--- src/rtl/mem_master_pkg.sv ---
// Purpose : shared encodings for the memory access master (size codes, FSM states, lane helpers).
// Latency : n/a (types and pure functions only).
// Backpressure : n/a.
package mem_master_pkg;

  localparam bit DEFAULT_BIG_ENDIAN = 1'b1;

  typedef enum logic [1:0] {
    SIZE_BYTE = 2'd0,
    SIZE_HALF = 2'd1,
    SIZE_WORD = 2'd2,
    SIZE_ILL  = 2'd3
  } size_e;

  typedef enum logic [1:0] {
    IDLE      = 2'd0,
    LOAD_WAIT = 2'd1,
    RMW_WRITE = 2'd2,
    RESP      = 2'd3
  } state_e;

  // True when the access cannot be served by a single aligned lane of one word.
  function automatic logic misaligned(input size_e size, input logic [1:0] off);
    logic bad;
    case (size)
      SIZE_BYTE: bad = 1'b0;
      SIZE_HALF: bad = off[0];
      SIZE_WORD: bad = (off != 2'b00);
      default:   bad = 1'b1;
    endcase
    return bad;
  endfunction

  // Bit position of the addressed lane's least significant bit within the word.
  // Big-endian puts offset 0 in the top byte, so the lane index is mirrored.
  function automatic logic [4:0] lane_shift(input size_e size, input logic [1:0] off,
                                            input logic big_endian);
    logic [1:0] lane;
    case (size)
      SIZE_BYTE: lane = big_endian ? ~off : off;
      SIZE_HALF: lane = big_endian ? (off ^ 2'b10) : off;  // off is 0 or 2 here
      default:   lane = 2'b00;
    endcase
    return {lane, 3'b000};
  endfunction

endpackage

--- src/rtl/byte_lane_unit.sv ---
// Purpose : lane extraction with zero/sign extension for loads, lane merge for partial stores.
// Latency : combinational.
// Backpressure : none.
// Ports   : size/offset/sign_ext select the lane; word_in is the RAM word; store_data is
//           right-justified store data; load_data is the extended lane; merge_data is
//           word_in with only the addressed lane(s) replaced.
module byte_lane_unit
  import mem_master_pkg::*;
#(
  parameter bit BIG_ENDIAN = DEFAULT_BIG_ENDIAN
) (
  input  size_e       size,
  input  logic [1:0]  offset,
  input  logic        sign_ext,
  input  logic [31:0] word_in,
  input  logic [31:0] store_data,
  output logic [31:0] load_data,
  output logic [31:0] merge_data
);

  logic [4:0]  shamt;
  logic [7:0]  lane_b;
  logic [15:0] lane_h;
  logic [31:0] lane_mask;

  always_comb begin
    shamt     = lane_shift(size, offset, BIG_ENDIAN);
    lane_b    = word_in[shamt +: 8];
    lane_h    = word_in[shamt +: 16];
    load_data = word_in;
    lane_mask = 32'hFFFF_FFFF;
    case (size)
      SIZE_BYTE: begin
        load_data = {{24{sign_ext & lane_b[7]}}, lane_b};
        lane_mask = 32'h0000_00FF << shamt;
      end
      SIZE_HALF: begin
        load_data = {{16{sign_ext & lane_h[15]}}, lane_h};
        lane_mask = 32'h0000_FFFF << shamt;
      end
      default: begin
        load_data = word_in;
        lane_mask = 32'hFFFF_FFFF;
      end
    endcase
    merge_data = (word_in & ~lane_mask) | ((store_data << shamt) & lane_mask);
  end

endmodule

--- src/rtl/mem_access_master.sv ---
// Purpose : turns byte/half/word CPU loads and stores into word-only RAM accesses (RMW for partial stores).
// Latency : word store 1, load 2, partial store 2, error 1 cycle from acceptance to resp_valid.
// Backpressure : req_ready high only in IDLE; one request in flight, no response backpressure.
// Ports   : req_* CPU request (valid/ready), resp_* one-cycle completion pulse with data/error,
//           mem_* word RAM port whose read data arrives one edge after the read strobe.
module mem_access_master
  import mem_master_pkg::*;
#(
  parameter bit BIG_ENDIAN = DEFAULT_BIG_ENDIAN
) (
  input  logic        clk,
  input  logic        rst_n,
  input  logic        req_valid,
  output logic        req_ready,
  input  logic        req_write,
  input  logic [1:0]  req_size,
  input  logic        req_signed,
  input  logic [31:0] req_addr,
  input  logic [31:0] req_wdata,
  output logic        resp_valid,
  output logic [31:0] resp_rdata,
  output logic        resp_err,
  output logic [31:0] mem_address,
  output logic        mem_read,
  output logic        mem_write,
  output logic [31:0] mem_writedata,
  input  logic [31:0] mem_readdata
);

  state_e      state;
  size_e       cap_size;
  logic        cap_signed;
  logic [1:0]  cap_off;
  logic [29:0] cap_word;
  logic [31:0] cap_wdata;

  size_e       req_sz;
  logic        req_err;
  logic        req_is_word;
  logic        in_idle;
  logic [31:0] load_data;
  logic [31:0] merge_data;

  assign req_sz      = size_e'(req_size);
  assign req_err     = misaligned(req_sz, req_addr[1:0]);
  assign req_is_word = (req_sz == SIZE_WORD);
  assign in_idle     = (state == IDLE);
  assign req_ready   = in_idle;

  // RAM strobes are driven straight from the request in IDLE so the RAM samples
  // on the acceptance edge itself. Gating with rst_n keeps them quiet while the
  // block is held in reset even if a request is presented.
  always_comb begin
    mem_read      = rst_n & in_idle & req_valid & ~req_err & (~req_write | ~req_is_word);
    mem_write     = rst_n & ((in_idle & req_valid & ~req_err & req_write & req_is_word)
                             | (state == RMW_WRITE));
    mem_address   = in_idle ? {2'b00, req_addr[31:2]} : {2'b00, cap_word};
    mem_writedata = (state == RMW_WRITE) ? merge_data : req_wdata;
  end

  // Lane logic always works on the captured request, so later req_* changes are ignored.
  byte_lane_unit #(.BIG_ENDIAN(BIG_ENDIAN)) u_lane (
    .size       (cap_size),
    .offset     (cap_off),
    .sign_ext   (cap_signed),
    .word_in    (mem_readdata),
    .store_data (cap_wdata),
    .load_data  (load_data),
    .merge_data (merge_data)
  );

  always_ff @(posedge clk or negedge rst_n) begin
    if (!rst_n) begin
      state      <= IDLE;
      cap_size   <= SIZE_BYTE;
      cap_signed <= 1'b0;
      cap_off    <= 2'b00;
      cap_word   <= '0;
      cap_wdata  <= '0;
      resp_valid <= 1'b0;
      resp_err   <= 1'b0;
      resp_rdata <= '0;
    end else begin
      case (state)
        IDLE: begin
          if (req_valid) begin
            cap_size   <= req_sz;
            cap_signed <= req_signed;
            cap_off    <= req_addr[1:0];
            cap_word   <= req_addr[31:2];
            cap_wdata  <= req_wdata;
            resp_rdata <= '0;
            resp_err   <= req_err;
            if (req_err || (req_write && req_is_word)) begin
              state      <= RESP;
              resp_valid <= 1'b1;
            end else if (!req_write) begin
              state <= LOAD_WAIT;
            end else begin
              state <= RMW_WRITE;
            end
          end
        end
        LOAD_WAIT: begin
          resp_rdata <= load_data;
          resp_valid <= 1'b1;
          state      <= RESP;
        end
        RMW_WRITE: begin
          // The merged word is written on this edge; only the completion remains.
          resp_valid <= 1'b1;
          state      <= RESP;
        end
        default: begin
          resp_valid <= 1'b0;
          resp_err   <= 1'b0;
          resp_rdata <= '0;
          state      <= IDLE;
        end
      endcase
    end
  end

endmodule
--- config.mk ---
export PLATFORM = asap7
export DESIGN_NAME = mem_access_master
export DESIGN_NICKNAME = d
export VERILOG_FILES = /design/src/rtl/mem_master_pkg.sv /design/src/rtl/byte_lane_unit.sv /design/src/rtl/mem_access_master.sv
export SDC_FILE = /design/constraint.sdc
export NUM_CORES = 1
export LEC_CHECK = 0
export ABC_AREA = 1
export BUFFER_PORTS_ARGS = -buffer_cell BUFx2_ASAP7_75t_R
export CORE_AREA = 1 1 16 17.7
export CORNER = TC
export DETAILED_ROUTE_END_ITERATION = 7
export DIE_AREA = 0 0 17 18.7
export PLACE_DENSITY_LB_ADDON = 0.2
export SYNTH_ARGS = -nofsm -noshare
export SYNTH_HDL_FRONTEND = slang
export SYNTH_SLANG_ARGS = --single-unit
export TNS_END_PERCENT = 50
--- constraint.sdc ---
# times in ps, capacitances in fF
create_clock -name clk -period 590 [get_ports clk]
set_clock_uncertainty 10 [all_clocks]
set_input_delay 59 -clock clk [delete_from_list [all_inputs] [get_ports clk]]
set_output_delay 59 -clock clk [all_outputs]
set_load 5 [all_outputs]
Word level (Yosys, flattened, before mapping)

Cells that the tools add are included.

Flip-flop bits (word level): 103
Input bits: 103
Output and inout port bits: 101
Word-level logic and storage cells: 73

Equal/unequal tests: 7
Shifts and indexed selects: 5
Multiplexer cells: 17
Bitwise logic cells: 24
Reduce and logical (&&, ||, !) cells: 11

Operators by type and width:

| kind                  | count |
|---|---|
| $pmux 32 s2           | 2 |
| $pmux 32 s3           | 1 |
| $and 32x32->32        | 2 |
| $mux 32               | 2 |
| $not 32->32           | 1 |
| $or 32x32->32         | 1 |
| $shiftx 32x6->16      | 1 |
| $shiftx 32x6->8       | 1 |
| $shl 16x5->32 const A | 1 |
| $shl 32x5->32         | 1 |
| $shl 8x5->32 const A  | 1 |
| $mux 30               | 1 |
| $and 1x1->1           | 11 |
| $pmux 2 s2            | 2 |
| $reduce_and 2->1      | 4 |
| $eq 2x1->1 const B    | 3 |
| $logic_not 2->1       | 3 |
| $mux 2                | 3 |
| $not 1->1             | 6 |
| $eq 2x2->1 const B    | 2 |
| $pmux 1 s2            | 2 |
| $mux 1                | 3 |
| $pmux 1 s3            | 1 |
| $ne 2x1->1 const B    | 1 |
| other kinds (7)       | 8 |

Longest topological paths before layout

Gate-level depths: netlist of the first run.

Depth in word-level cells: 8
Mapped depth: 12
Gate-level depth less buffers: 9

Hierarchy

Synthesis of the first run repeated with hierarchy kept, for this count alone.

Cell total of the unflattened synthesis: 1004
Area, all modules: 113.593 sq um

Modules (own cells, without submodules):

| module            | instances | cells an instance | area an instance (sq um) | sequential area each (sq um) |
|---|---|---|---|---|
| mem_access_master | 1         | 661               | 81.779                   | 39.045 |
| byte_lane_unit    | 1         | 343               | 31.814                   | 0.000 |

Worst setup path after synthesis of the first run

OpenSTA, ideal clock, no wires.

Path type: reg2out
From: register cap_size[1]
To: output port mem_writedata[21]
Data arrival time: 323.8 ps
Slack: 197.2 ps
Stages on the path, launching flop included: 11
Path buffers: 4
Cells stage by stage: DFFASRHQNx1 > BUFx12f > AND2x4 > BUFx6f > OAI21x1 > BUFx4f > INVx1 > OR3x1 > BUFx3 > AND3x1 > OAI21x1

Longest elaborated chain between the ends: 8
Elaborated cells on any way between the ends: 12

RTL lines:

| what                                          | RTL line                                   | text |
|---|---|---|
| start, declared                               | mem_access_master.sv:31                    | `size_e cap_size;` |
| start signal, assigned                        | mem_access_master.sv:87                    | `cap_size <= req_sz;` |
| $eq 2x1->1 or $logic_not 2->1 (tied branches) | mem_master_pkg.sv:39, byte_lane_unit.sv:32 |  |
| $pmux 2 s2                                    | mem_master_pkg.sv:39                       | `case (size)` |
| $shl 16x5->32 or $shl 8x5->32 (tied branches) | byte_lane_unit.sv:39, byte_lane_unit.sv:35 |  |
| $pmux 32 s2                                   | byte_lane_unit.sv:32                       | `case (size)` |
| $not 32->32                                   | byte_lane_unit.sv:46                       | `merge_data = (word_in & ~lane_mask) \| ((store_data << shamt) & lane_mask);` |
| $and 32x32->32                                | byte_lane_unit.sv:46                       |  |
| $or 32x32->32 *                               | byte_lane_unit.sv:46                       |  |
| $mux 32 *                                     | mem_access_master.sv:58                    | `mem_writedata = (state == RMW_WRITE) ? merge_data : req_wdata;` |
| end, declared                                 | mem_access_master.sv:26                    | `output logic [31:0] mem_writedata,` |

Mark *: on every way between the ends. The rest lies on a longest branch, timed or not.

Worst setup path after layout of the first run

From: register cap_off[0]
To: output port mem_writedata[29]

Longest elaborated chain between the ends: 8
Elaborated cells on any way between the ends: 11

RTL lines:

| what                                          | RTL line                                   | text |
|---|---|---|
| start, declared                               | mem_access_master.sv:33                    | `logic [1:0] cap_off;` |
| start signal, assigned                        | mem_access_master.sv:89                    | `cap_off <= req_addr[1:0];` |
| $not 2->2                                     | mem_master_pkg.sv:40                       | `SIZE_BYTE: lane = big_endian ? ~off : off;` |
| $pmux 2 s2 *                                  | mem_master_pkg.sv:39                       |  |
| $shl 16x5->32 or $shl 8x5->32 (tied branches) | byte_lane_unit.sv:39, byte_lane_unit.sv:35 |  |
| $pmux 32 s2                                   | byte_lane_unit.sv:32                       |  |
| $not 32->32                                   | byte_lane_unit.sv:46                       |  |
| $and 32x32->32                                | byte_lane_unit.sv:46                       |  |
| $or 32x32->32 *                               | byte_lane_unit.sv:46                       |  |
| $mux 32 *                                     | mem_access_master.sv:58                    |  |

Marks and branches as above.

==> results of run 1 <==
-- registers in the layout, indices dropped and copies added, names as in the netlist --
signal and cells:
resp_rdata 32, cap_off 2, resp_err 1, resp_valid 1
cap_size 2, state 2, cap_signed 1, cap_word 30
cap_wdata 32
-- cell type report --
class                   instances  area (um2)
multi-input cells             615        58.9
clock inverters                 7        1.20
repair buffers                286        21.3
clock buffers                   9       0.919
flip-flops and latches        103        39.0
inverters                      81        3.67
tie cells                     105        4.59
well taps                     122        3.56
fillers                      1459         113
-- cells in the final DEF (no fill, tap or decap) --
| master | synthesis | layout |
|---|---|---|
| BUFx2 | 49 | 270 |
| NOR2x1 | 153 | 153 |
| AO21x1 | 124 | 124 |
| NAND2x1 | 122 | 122 |
| DFFASRHQNx1 | 103 | 103 |
| TIEHIx1 | 1 | 103 |
| OAI21x1 | 83 | 83 |
| INVx1 | 78 | 78 |
| AND2x2 | 27 | 27 |
| OA21x2 | 23 | 23 |
| AOI21x1 | 23 | 23 |
| OA211x2 | 17 | 17 |
| BUFx3 | 2 | 13 |
| AND3x1 | 11 | 11 |
| OR3x1 | 10 | 10 |
| OA22x2 | 9 | 9 |
| BUFx4 | 0 | 9 |
| AO22x1 | 8 | 8 |
| INVx4 | 1 | 3 |
| INVx5 | 1 | 3 |
| BUFx6f | 5 | 3 |
| TIELOx1 | 1 | 2 |
| NAND2x2 | 1 | 1 |
| AND2x4 | 1 | 1 |
| INVx3 | 1 | 1 |
| NOR3x1 | 1 | 1 |
| AO32x1 | 1 | 1 |
| OAI22x1 | 1 | 1 |
| CKINVDCx5p33 | 0 | 1 |
| INVx8 | 0 | 1 |
| CKINVDCx6p67 | 0 | 1 |
-- power breakdown --
part           switching [mW]  internal [mW]
sequential             0.0856          0.337
clock                  0.0826         0.0362
combinational           0.795          0.497
total                   0.963          0.870
-- stage by stage --
step	cells	hold slack (ps)	instance area, um2	util [%]	worst slack [ps]
4_1_cts	1327	0.605	133	54.0	47.4
5_1_grt	1328	4.49	133	54.0	27.2
2_1_floorplan	966	27.8	112	-	197
3_5_place_dp	1242	49.8	126	51.1	129
3_3_place_gp	1242	49.1	126	51.1	136
6_report	1328	10.2	133	54.0	45.2
-- kinds of logic (layout without fill, tap and decap cells) --
family	after synthesis	count (layout)	synth area share, %
and+or+nand+nor	326	326	26.8
AOI/OAI and AO/OA	289	289	28.1
DFF	103	103	36.4
other	2	105	0.0815
buffers and inverters	143	383	8.66
-- metal layers --
metal  vias up  share of wire [%]  GRT usage (%)
M6           0                  0              0
M3         591                 45           20.0
M1        3366                  -              -
M7           -                  0              0
M4         108                 12           3.99
M5           2                4.0           2.82
M2        4743                 38           26.1
-- final timing paths --
check / startpoint / endpoint / slack, ps / cells after the start
max: cap_off[0] / mem_writedata[29] / 45 / 9
min: req_wdata[26] / cap_wdata[26] / 10 / 3
max reg2reg: cap_off[0] / resp_rdata[29] / 143 / 8
min reg2reg: resp_rdata[7] / resp_rdata[7] / 49 / 1
max in group asynchronous: rst_n / resp_rdata[13] / 384 / 4
min in group asynchronous: rst_n / cap_word[27] / 15 / 3
-- critical path, delay by kind of cell (launching register included) --
kind	cells	cell delay [ps]
AO/OA/AOI/OAI	4	115
buffers and inverters	2	76
flip-flops	1	102
AND/OR/NAND/NOR	3	106
==> impl_metrics.ini, run 1 <==
[status]
status = finished, final reports clean

[die]
initial_utilization_pct = 43.6
ios = 204
chipHeight_um = 18.7
fp.dieW_um = 17
std_cell_rows = 61
fp.dieArea_um2 = 318
coreArea_um2 = 246

[critical_path]
required_ps = 521
crit_slowest_cell = DFFASRHQNx1
slowest_delay_ps = 102
startpoint_type = register
endpoint_kind = output pin
crit_fanout = 20
path_cells = AOI21x1, NOR2x1, BUFx6f, NOR2x1, AO21x1, AND2x2, OAI21x1, AOI21x1, BUFx2
crit_type = register to output pin
arrival_ps = 476

[detailed_routing]
route.m4.wl_um = 344
drtAntennaViolNets = 0
totalWireLength_um = 2810
wl_m2_um = 1080
route.detailed.drc = 0
wl_m3_um = 1270
first_pass_iters = 4
drt_iter0_drc = 183
via_count = 8810
wl_per_cell_um = 2.12
via_per_inst = 6.63

[synth]
synth_seq_cells = 103
synth.largest_area_cell = DFFASRHQNx1
synthArstFlopShare_pct = 100
yosysUniqueCellTypes = 30
synth_most_common_cell = NOR2x1
synth_top_area_share_pct = 36.4
ys_seq_area_share_pct = 36.4
synth-main-ff-cell = DFFASRHQNx1
ys_top_cells_by_count = 153 x NOR2x1, 124 x AO21x1, 122 x NAND2x1
synth.avg_cell_area_um2 = 0.124
syn_inst = 863
synth_area_leaders = DFFASRHQNx1 36%, NOR2x1 12%, AO21x1 10%
yosys_warnings = 1
netlist_area_um2 = 107

[job]
drv_cap = 0

[timing]
period_share_pct = 92.3
fin_crit_ps = 545
setup_violations = 0
final-hold-violation-count = 0
slew_headroom_pct = 6.34
grt_setup_unrepaired = no
finalSetupTns_ps = 0
clock.fmax_mhz = 1840
tightest_slew_ps = 300
maxSlewViolCount = 0

[cells_and_area]
syn_to_final_growth_pct = 24.1
drive_above_1_share_pct = 31.8
nNetsFinal = 1304
antenna_cells = 0

[clock_network]
htree_num_levels = 3
clock-sinks = 103
clock_path_buffers = 2
postCtsSetupBuffers = 0
post_cts_resized = 0
cts.clk_slew.worst_paths_ps = 36
ctsRootBufferMaster = BUFx4
numCtsBuffers = 9
ctsHoldBuffers = 69
cts_tree = done
worstSkewPairLatency_ps = 69

[global_routing]
grt_pass1_wl_um = 4310
grt_max_degree = 93
grt_usage_pct = 10.7
grt_pass1_vias = 8183
grt-ovfl-total = 0

[place]
finalWeightedCongestion = 0.595
hpwlAfterDp_um = 2120
port_buffers = 201

[power_and_ir_drop]
p_leak_nw = 88.2
total_power_mw = 1.83
powerDensity_nw_per_um2 = 13800
vdd_drop_max_uv = 3930

[min_path]
min_path_type = input port to register
No activity file was read; power rests on OpenSTA's default activity.
==> inputs of run 2 (changes only) <==
--- a/config.mk
+++ b/config.mk
@@ -7,11 +7,11 @@
 export LEC_CHECK = 0
 export ABC_AREA = 1
 export BUFFER_PORTS_ARGS = -buffer_cell BUFx2_ASAP7_75t_R
-export CORE_AREA = 1 1 16 17.7
+export CORE_AREA = 1 1 15 16.6
 export CORNER = TC
 export DETAILED_ROUTE_END_ITERATION = 7
-export DIE_AREA = 0 0 17 18.7
-export PLACE_DENSITY_LB_ADDON = 0.2
+export DIE_AREA = 0 0 16 17.6
+export PLACE_DENSITY = 0.76
 export SYNTH_ARGS = -nofsm -noshare
 export SYNTH_HDL_FRONTEND = slang
 export SYNTH_SLANG_ARGS = --single-unit
==> impl_metrics.ini, run 2 (synthesis results as in run 1) <==
[critical_path]
crit_fanout = 16
startpoint_type = register
rr_startpoint = cap_off[0]
startpoint = cap_off[0]
reg2reg_setup_slack_ps = 134
r2r_cells = 8
endpoint_kind = output pin
endpoint = mem_writedata[21]
r2r_end = resp_rdata[17]
crit_type = register to output pin
arrival_ps = 500
required_ps = 521

[timing]
slew_headroom_pct = 32.3
period_share_pct = 96.4
fin_crit_ps = 569
clock.fmax_mhz = 1760
fin_hold_ws_ps = -0.630
tightest_slew_ps = 217
maxSlewViolCount = 0
finalSetupTns_ps = 0
setup_violations = 0
final-hold-violation-count = 1
grt_setup_unrepaired = no

[global_routing]
grt-ovfl-total = 0
grt_pass1_vias = 8019
grt_usage_pct = 11.5
grt_pass1_wl_um = 4180
grt_max_degree = 135

[place]
port_buffers = 201
finalWeightedCongestion = 0.597
placedCellCount = 1231
hpwlAfterDp_um = 2020

[clock_network]
cts_tree = done
post_cts_resized = 0
ctsRootBufferMaster = BUFx4
clock-sinks = 103
numCtsBuffers = 9
worstSkewPairLatency_ps = 68
cts.clk_slew.worst_paths_ps = 32
clock_path_buffers = 2
htree_num_levels = 3

[die]
fp.dieArea_um2 = 282
fp.dieW_um = 16
initial_utilization_pct = 50.0
chipHeight_um = 17.6
std_cell_rows = 57
coreArea_um2 = 214
ios = 204

[detailed_routing]
wl_per_cell_um = 2.06
via_count = 8796
first_pass_iters = 4
via_per_inst = 6.68
route.detailed.drc = 0
totalWireLength_um = 2710
drtAntennaViolNets = 0
drt_iter0_drc = 180

[cells_and_area]
stdcell_count = 1316
final_util_pct = 62.1
drive_above_1_share_pct = 31.5
seqCellArea_um2 = 39.0
antenna_cells = 0
layout_common_cells = 268 x BUFx2, 153 x NOR2x1, 124 x AO21x1
n_fill_cell = 1219
top_regs = cap_wdata: 32 flops, resp_rdata: 32 flops, cap_word: 30 flops
nNetsFinal = 1300
multiInputGateArea_um2 = 58.9
syn_to_final_growth_pct = 24.2
final_common_cell = BUFx2

[status]
violations = hold timing
status = finished, violations left

[job]
drv_cap = 0

[power_and_ir_drop]
vdd_drop_max_uv = 3810
p_leak_nw = 89.0
total_power_mw = 1.84
powerDensity_nw_per_um2 = 13800

[min_path]
min_path_type = input port to async pin
==> run 2: changes by cell type in the layout (fill, tap and decap cells not counted) <==
cell / previous run / this run
CKINVDCx5p33: 1 / 2
BUFx24: 0 / 1
BUFx10: 0 / 1
BUFx2: 270 / 268
BUFx3: 13 / 10
INVx4: 3 / 2
INVx5: 3 / 2
==> run 2: power breakdown <==
part	leakage (nW)	internal, mW	total, mW	switching, mW
clock	2.28	0.0426	0.124	0.0810
combinational	69.7	0.498	1.29	0.792
sequential	17.0	0.337	0.422	0.0856
total	89.0	0.877	1.84	0.958
==> run 2: layout make-up <==
class / instances / share of cell area [%]
tap: 114 / 2.49
timing repair buffer: 282 / 16.0
clock buffer: 10 / 0.843
tie: 105 / 3.45
clock inverter: 6 / 0.996
multi-input combinational: 615 / 44.2
inverter: 81 / 2.76
sequential: 103 / 29.3
==> run 2: metal layers <==
layer	wire (um)	GRT usage, %	part of all wire, %	vias up
M2	1030	27.2	38	4746
M6	0	0	0	0
M4	331	4.23	12	104
M7	0	0	0	-
M3	1240	21.6	46	588
M1	-	-	-	3358
M5	113	3.58	4.2	0
==> run 2: what timing repair did <==
action                    in CTS  in global routing
setup buffers                  0                  0
hold endpoints to repair     103                  1
hold buffers                  67                  1
==> run 2: through the flow <==
step                      instance area (um2)  hold WS [ps]  worst slack, ps
after floorplan                           112          27.8              197
after global placement                    125          48.0              114
after detailed placement                  125          49.0              104
after CTS                                 133         0.712             23.5
after global routing                      133        0.0189             1.80
final                                     133        -0.630             21.3
==> run 2: worst min path at each step <==
stage                   from       endpoint  slack (ps)  depth (start not counted)
5_1_grt                rst_n     resp_valid        0.02                          2
3_5_place_dp   resp_rdata[7]  resp_rdata[7]          49                          1
6_report               rst_n     resp_valid        -0.6                          2
4_1_cts          req_addr[0]     cap_off[0]         0.7                          2
2_1_floorplan          rst_n     cap_off[0]          28                          0
3_3_place_gp   resp_rdata[7]  resp_rdata[7]          48                          1
==> run 2: worst max-delay path, cell delays in order (launching register included) <==
cell and delay (ps):
DFFASRHQNx1 103, AOI21x1 70, OAI21x1 22, INVx1 58, OR3x1 86, AND3x1 44
OAI21x1 11, BUFx2 29
==> inputs of run 3 (changes only) <==
--- a/config.mk
+++ b/config.mk
@@ -7,11 +7,12 @@
 export LEC_CHECK = 0
 export ABC_AREA = 1
 export BUFFER_PORTS_ARGS = -buffer_cell BUFx2_ASAP7_75t_R
-export CORE_AREA = 1 1 15 16.6
+export CAP_MARGIN = 20
+export CORE_AREA = 1 1 20.9 23.1
 export CORNER = TC
 export DETAILED_ROUTE_END_ITERATION = 7
-export DIE_AREA = 0 0 16 17.6
-export PLACE_DENSITY = 0.76
+export DIE_AREA = 0 0 21.9 24.1
+export SLEW_MARGIN = 20
 export SYNTH_ARGS = -nofsm -noshare
 export SYNTH_HDL_FRONTEND = slang
 export SYNTH_SLANG_ARGS = --single-unit
==> impl_metrics.ini, run 3 (synthesis results as in run 1) <==
[critical_path]
crit_type = register to output pin
crit_fanout = 16
slowest_delay_ps = 100
crit_slowest_cell = DFFASRHQNx1
startpoint_type = register
endpoint_kind = output pin
cp_num_buf_inv = 4
required_ps = 521
arrival_ps = 477
path_cells = AOI21x1, OAI21x1, BUFx3, INVx1, BUFx3, OR3x2, AND3x1, OAI21x1, BUFx2
critical_path.top_delay_family = buffers and inverters

[place]
hpwlAfterDp_um = 2570
finalWeightedCongestion = 0.584
pre_cts_ws_ps = 81.1
placedCellCount = 1282
port_buffers = 201
postPlaceCellArea_um2 = 127

[global_routing]
grt_pass1_wl_um = 4780
grt_pass1_vias = 7997
grt_usage_pct = 7.38
grt_max_degree = 73
grt-ovfl-total = 0

[timing]
tightest_slew_ps = 236
setup_violations = 0
period_share_pct = 92.6
maxSlewViolCount = 0
fin_crit_ps = 546
grt_setup_unrepaired = no
fin_hold_ws_ps = 1.98
setup_ws_ps = 43.7
slew_headroom_pct = 26.3
finalSetupTns_ps = 0
clock.fmax_mhz = 1830
final-hold-violation-count = 0

[power_and_ir_drop]
powerDensity_nw_per_um2 = 14400
p_leak_nw = 84.9
vdd_drop_max_uv = 3270

[clock_network]
post_cts_resized = 0
clock_path_buffers = 2
clock-sinks = 103
worstSkewPairLatency_ps = 58
cts_tree = done
postCtsSetupBuffers = 0
ctsRootBufferMaster = BUFx8
numCtsBuffers = 9
cts.clk_slew.worst_paths_ps = 21
htree_num_levels = 3
ctsHoldBuffers = 0

[die]
fp.dieW_um = 21.9
initial_utilization_pct = 24.7
ios = 204
chipHeight_um = 24.1
coreArea_um2 = 435
fp.dieArea_um2 = 528
std_cell_rows = 81

[cells_and_area]
syn_to_final_growth_pct = 20.8
nNetsFinal = 1234
top_regs = cap_wdata: 32 flops, resp_rdata: 32 flops, cap_word: 30 flops
antenna_cells = 0
stdcell_count = 1298
final_cell_area_um2 = 130
drive_above_1_share_pct = 27.6
final_common_cell = BUFx2
layout_common_cells = 200 x BUFx2, 153 x NOR2x1, 124 x AO21x1

[detailed_routing]
via_count = 8534
wl_per_cell_um = 2.49
first_pass_iters = 4
via_per_inst = 6.57
drtAntennaViolNets = 0
totalWireLength_um = 3230
route.detailed.drc = 0
drt_iter0_drc = 134

[min_path]
min_path_type = input port to async pin

[job]
drv_cap = 0

[status]
status = finished, final reports clean
==> run 3: cell types whose count changed in the layout (fill, tap and decap cells not counted), moves of 2 or more <==
| cell | change |
|---|---|
| INVx5 | +2 |
| BUFx4 | -9 |
| BUFx2 | -68 |
| BUFx8 | +9 |
| CKINVDCx5p33 | -2 |
| BUFx3 | +2 |
==> run 3: metrics by stage <==
step	utilization (%)	total power, mW
global route	29.8	1.95
finish	29.8	1.87
detailed placement	29.3	1.73
CTS	29.8	1.88
floorplan	-	1.51
global placement	29.3	1.72
==> run 3: layout make-up <==
cell class              instances  area, um2
clock buffers                  11       1.98
tie cells                     105       4.59
clock inverters                 5      0.467
well taps                     162       4.72
inverters                      81       3.67
multi-input cells             615       58.9
repair buffers                216       16.2
flip-flops and latches        103       39.0
fillers                      2100        305
==> run 3: path summary, 6_finish.rpt <==
path / startpoint / to / slack, ps / cells after the start
setup / recovery: cap_size[1] / mem_writedata[18] / 44 / 9
hold / removal: rst_n / resp_valid / 2 / 1
setup reg to reg: cap_size[1] / resp_rdata[31] / 142 / 9
hold reg to reg: resp_rdata[7] / resp_rdata[7] / 49 / 1
max in group asynchronous: rst_n / cap_wdata[19] / 412 / 2
min in group clk: req_addr[25] / cap_word[23] / 10 / 2
==> run 3: power by group <==
part	leakage [nW]	internal [mW]	total [mW]	switching, mW
Clock	3.33	0.0710	0.151	0.0799
Sequential	17.0	0.338	0.427	0.0892
Combinational	64.5	0.492	1.29	0.801
==> run 3: metal layers <==
metal	GRT usage, %	routed length, um
M5	2.66	172
M2	16.6	1270
M7	0	0
M4	3.75	376
M6	0	0
M3	13.5	1420
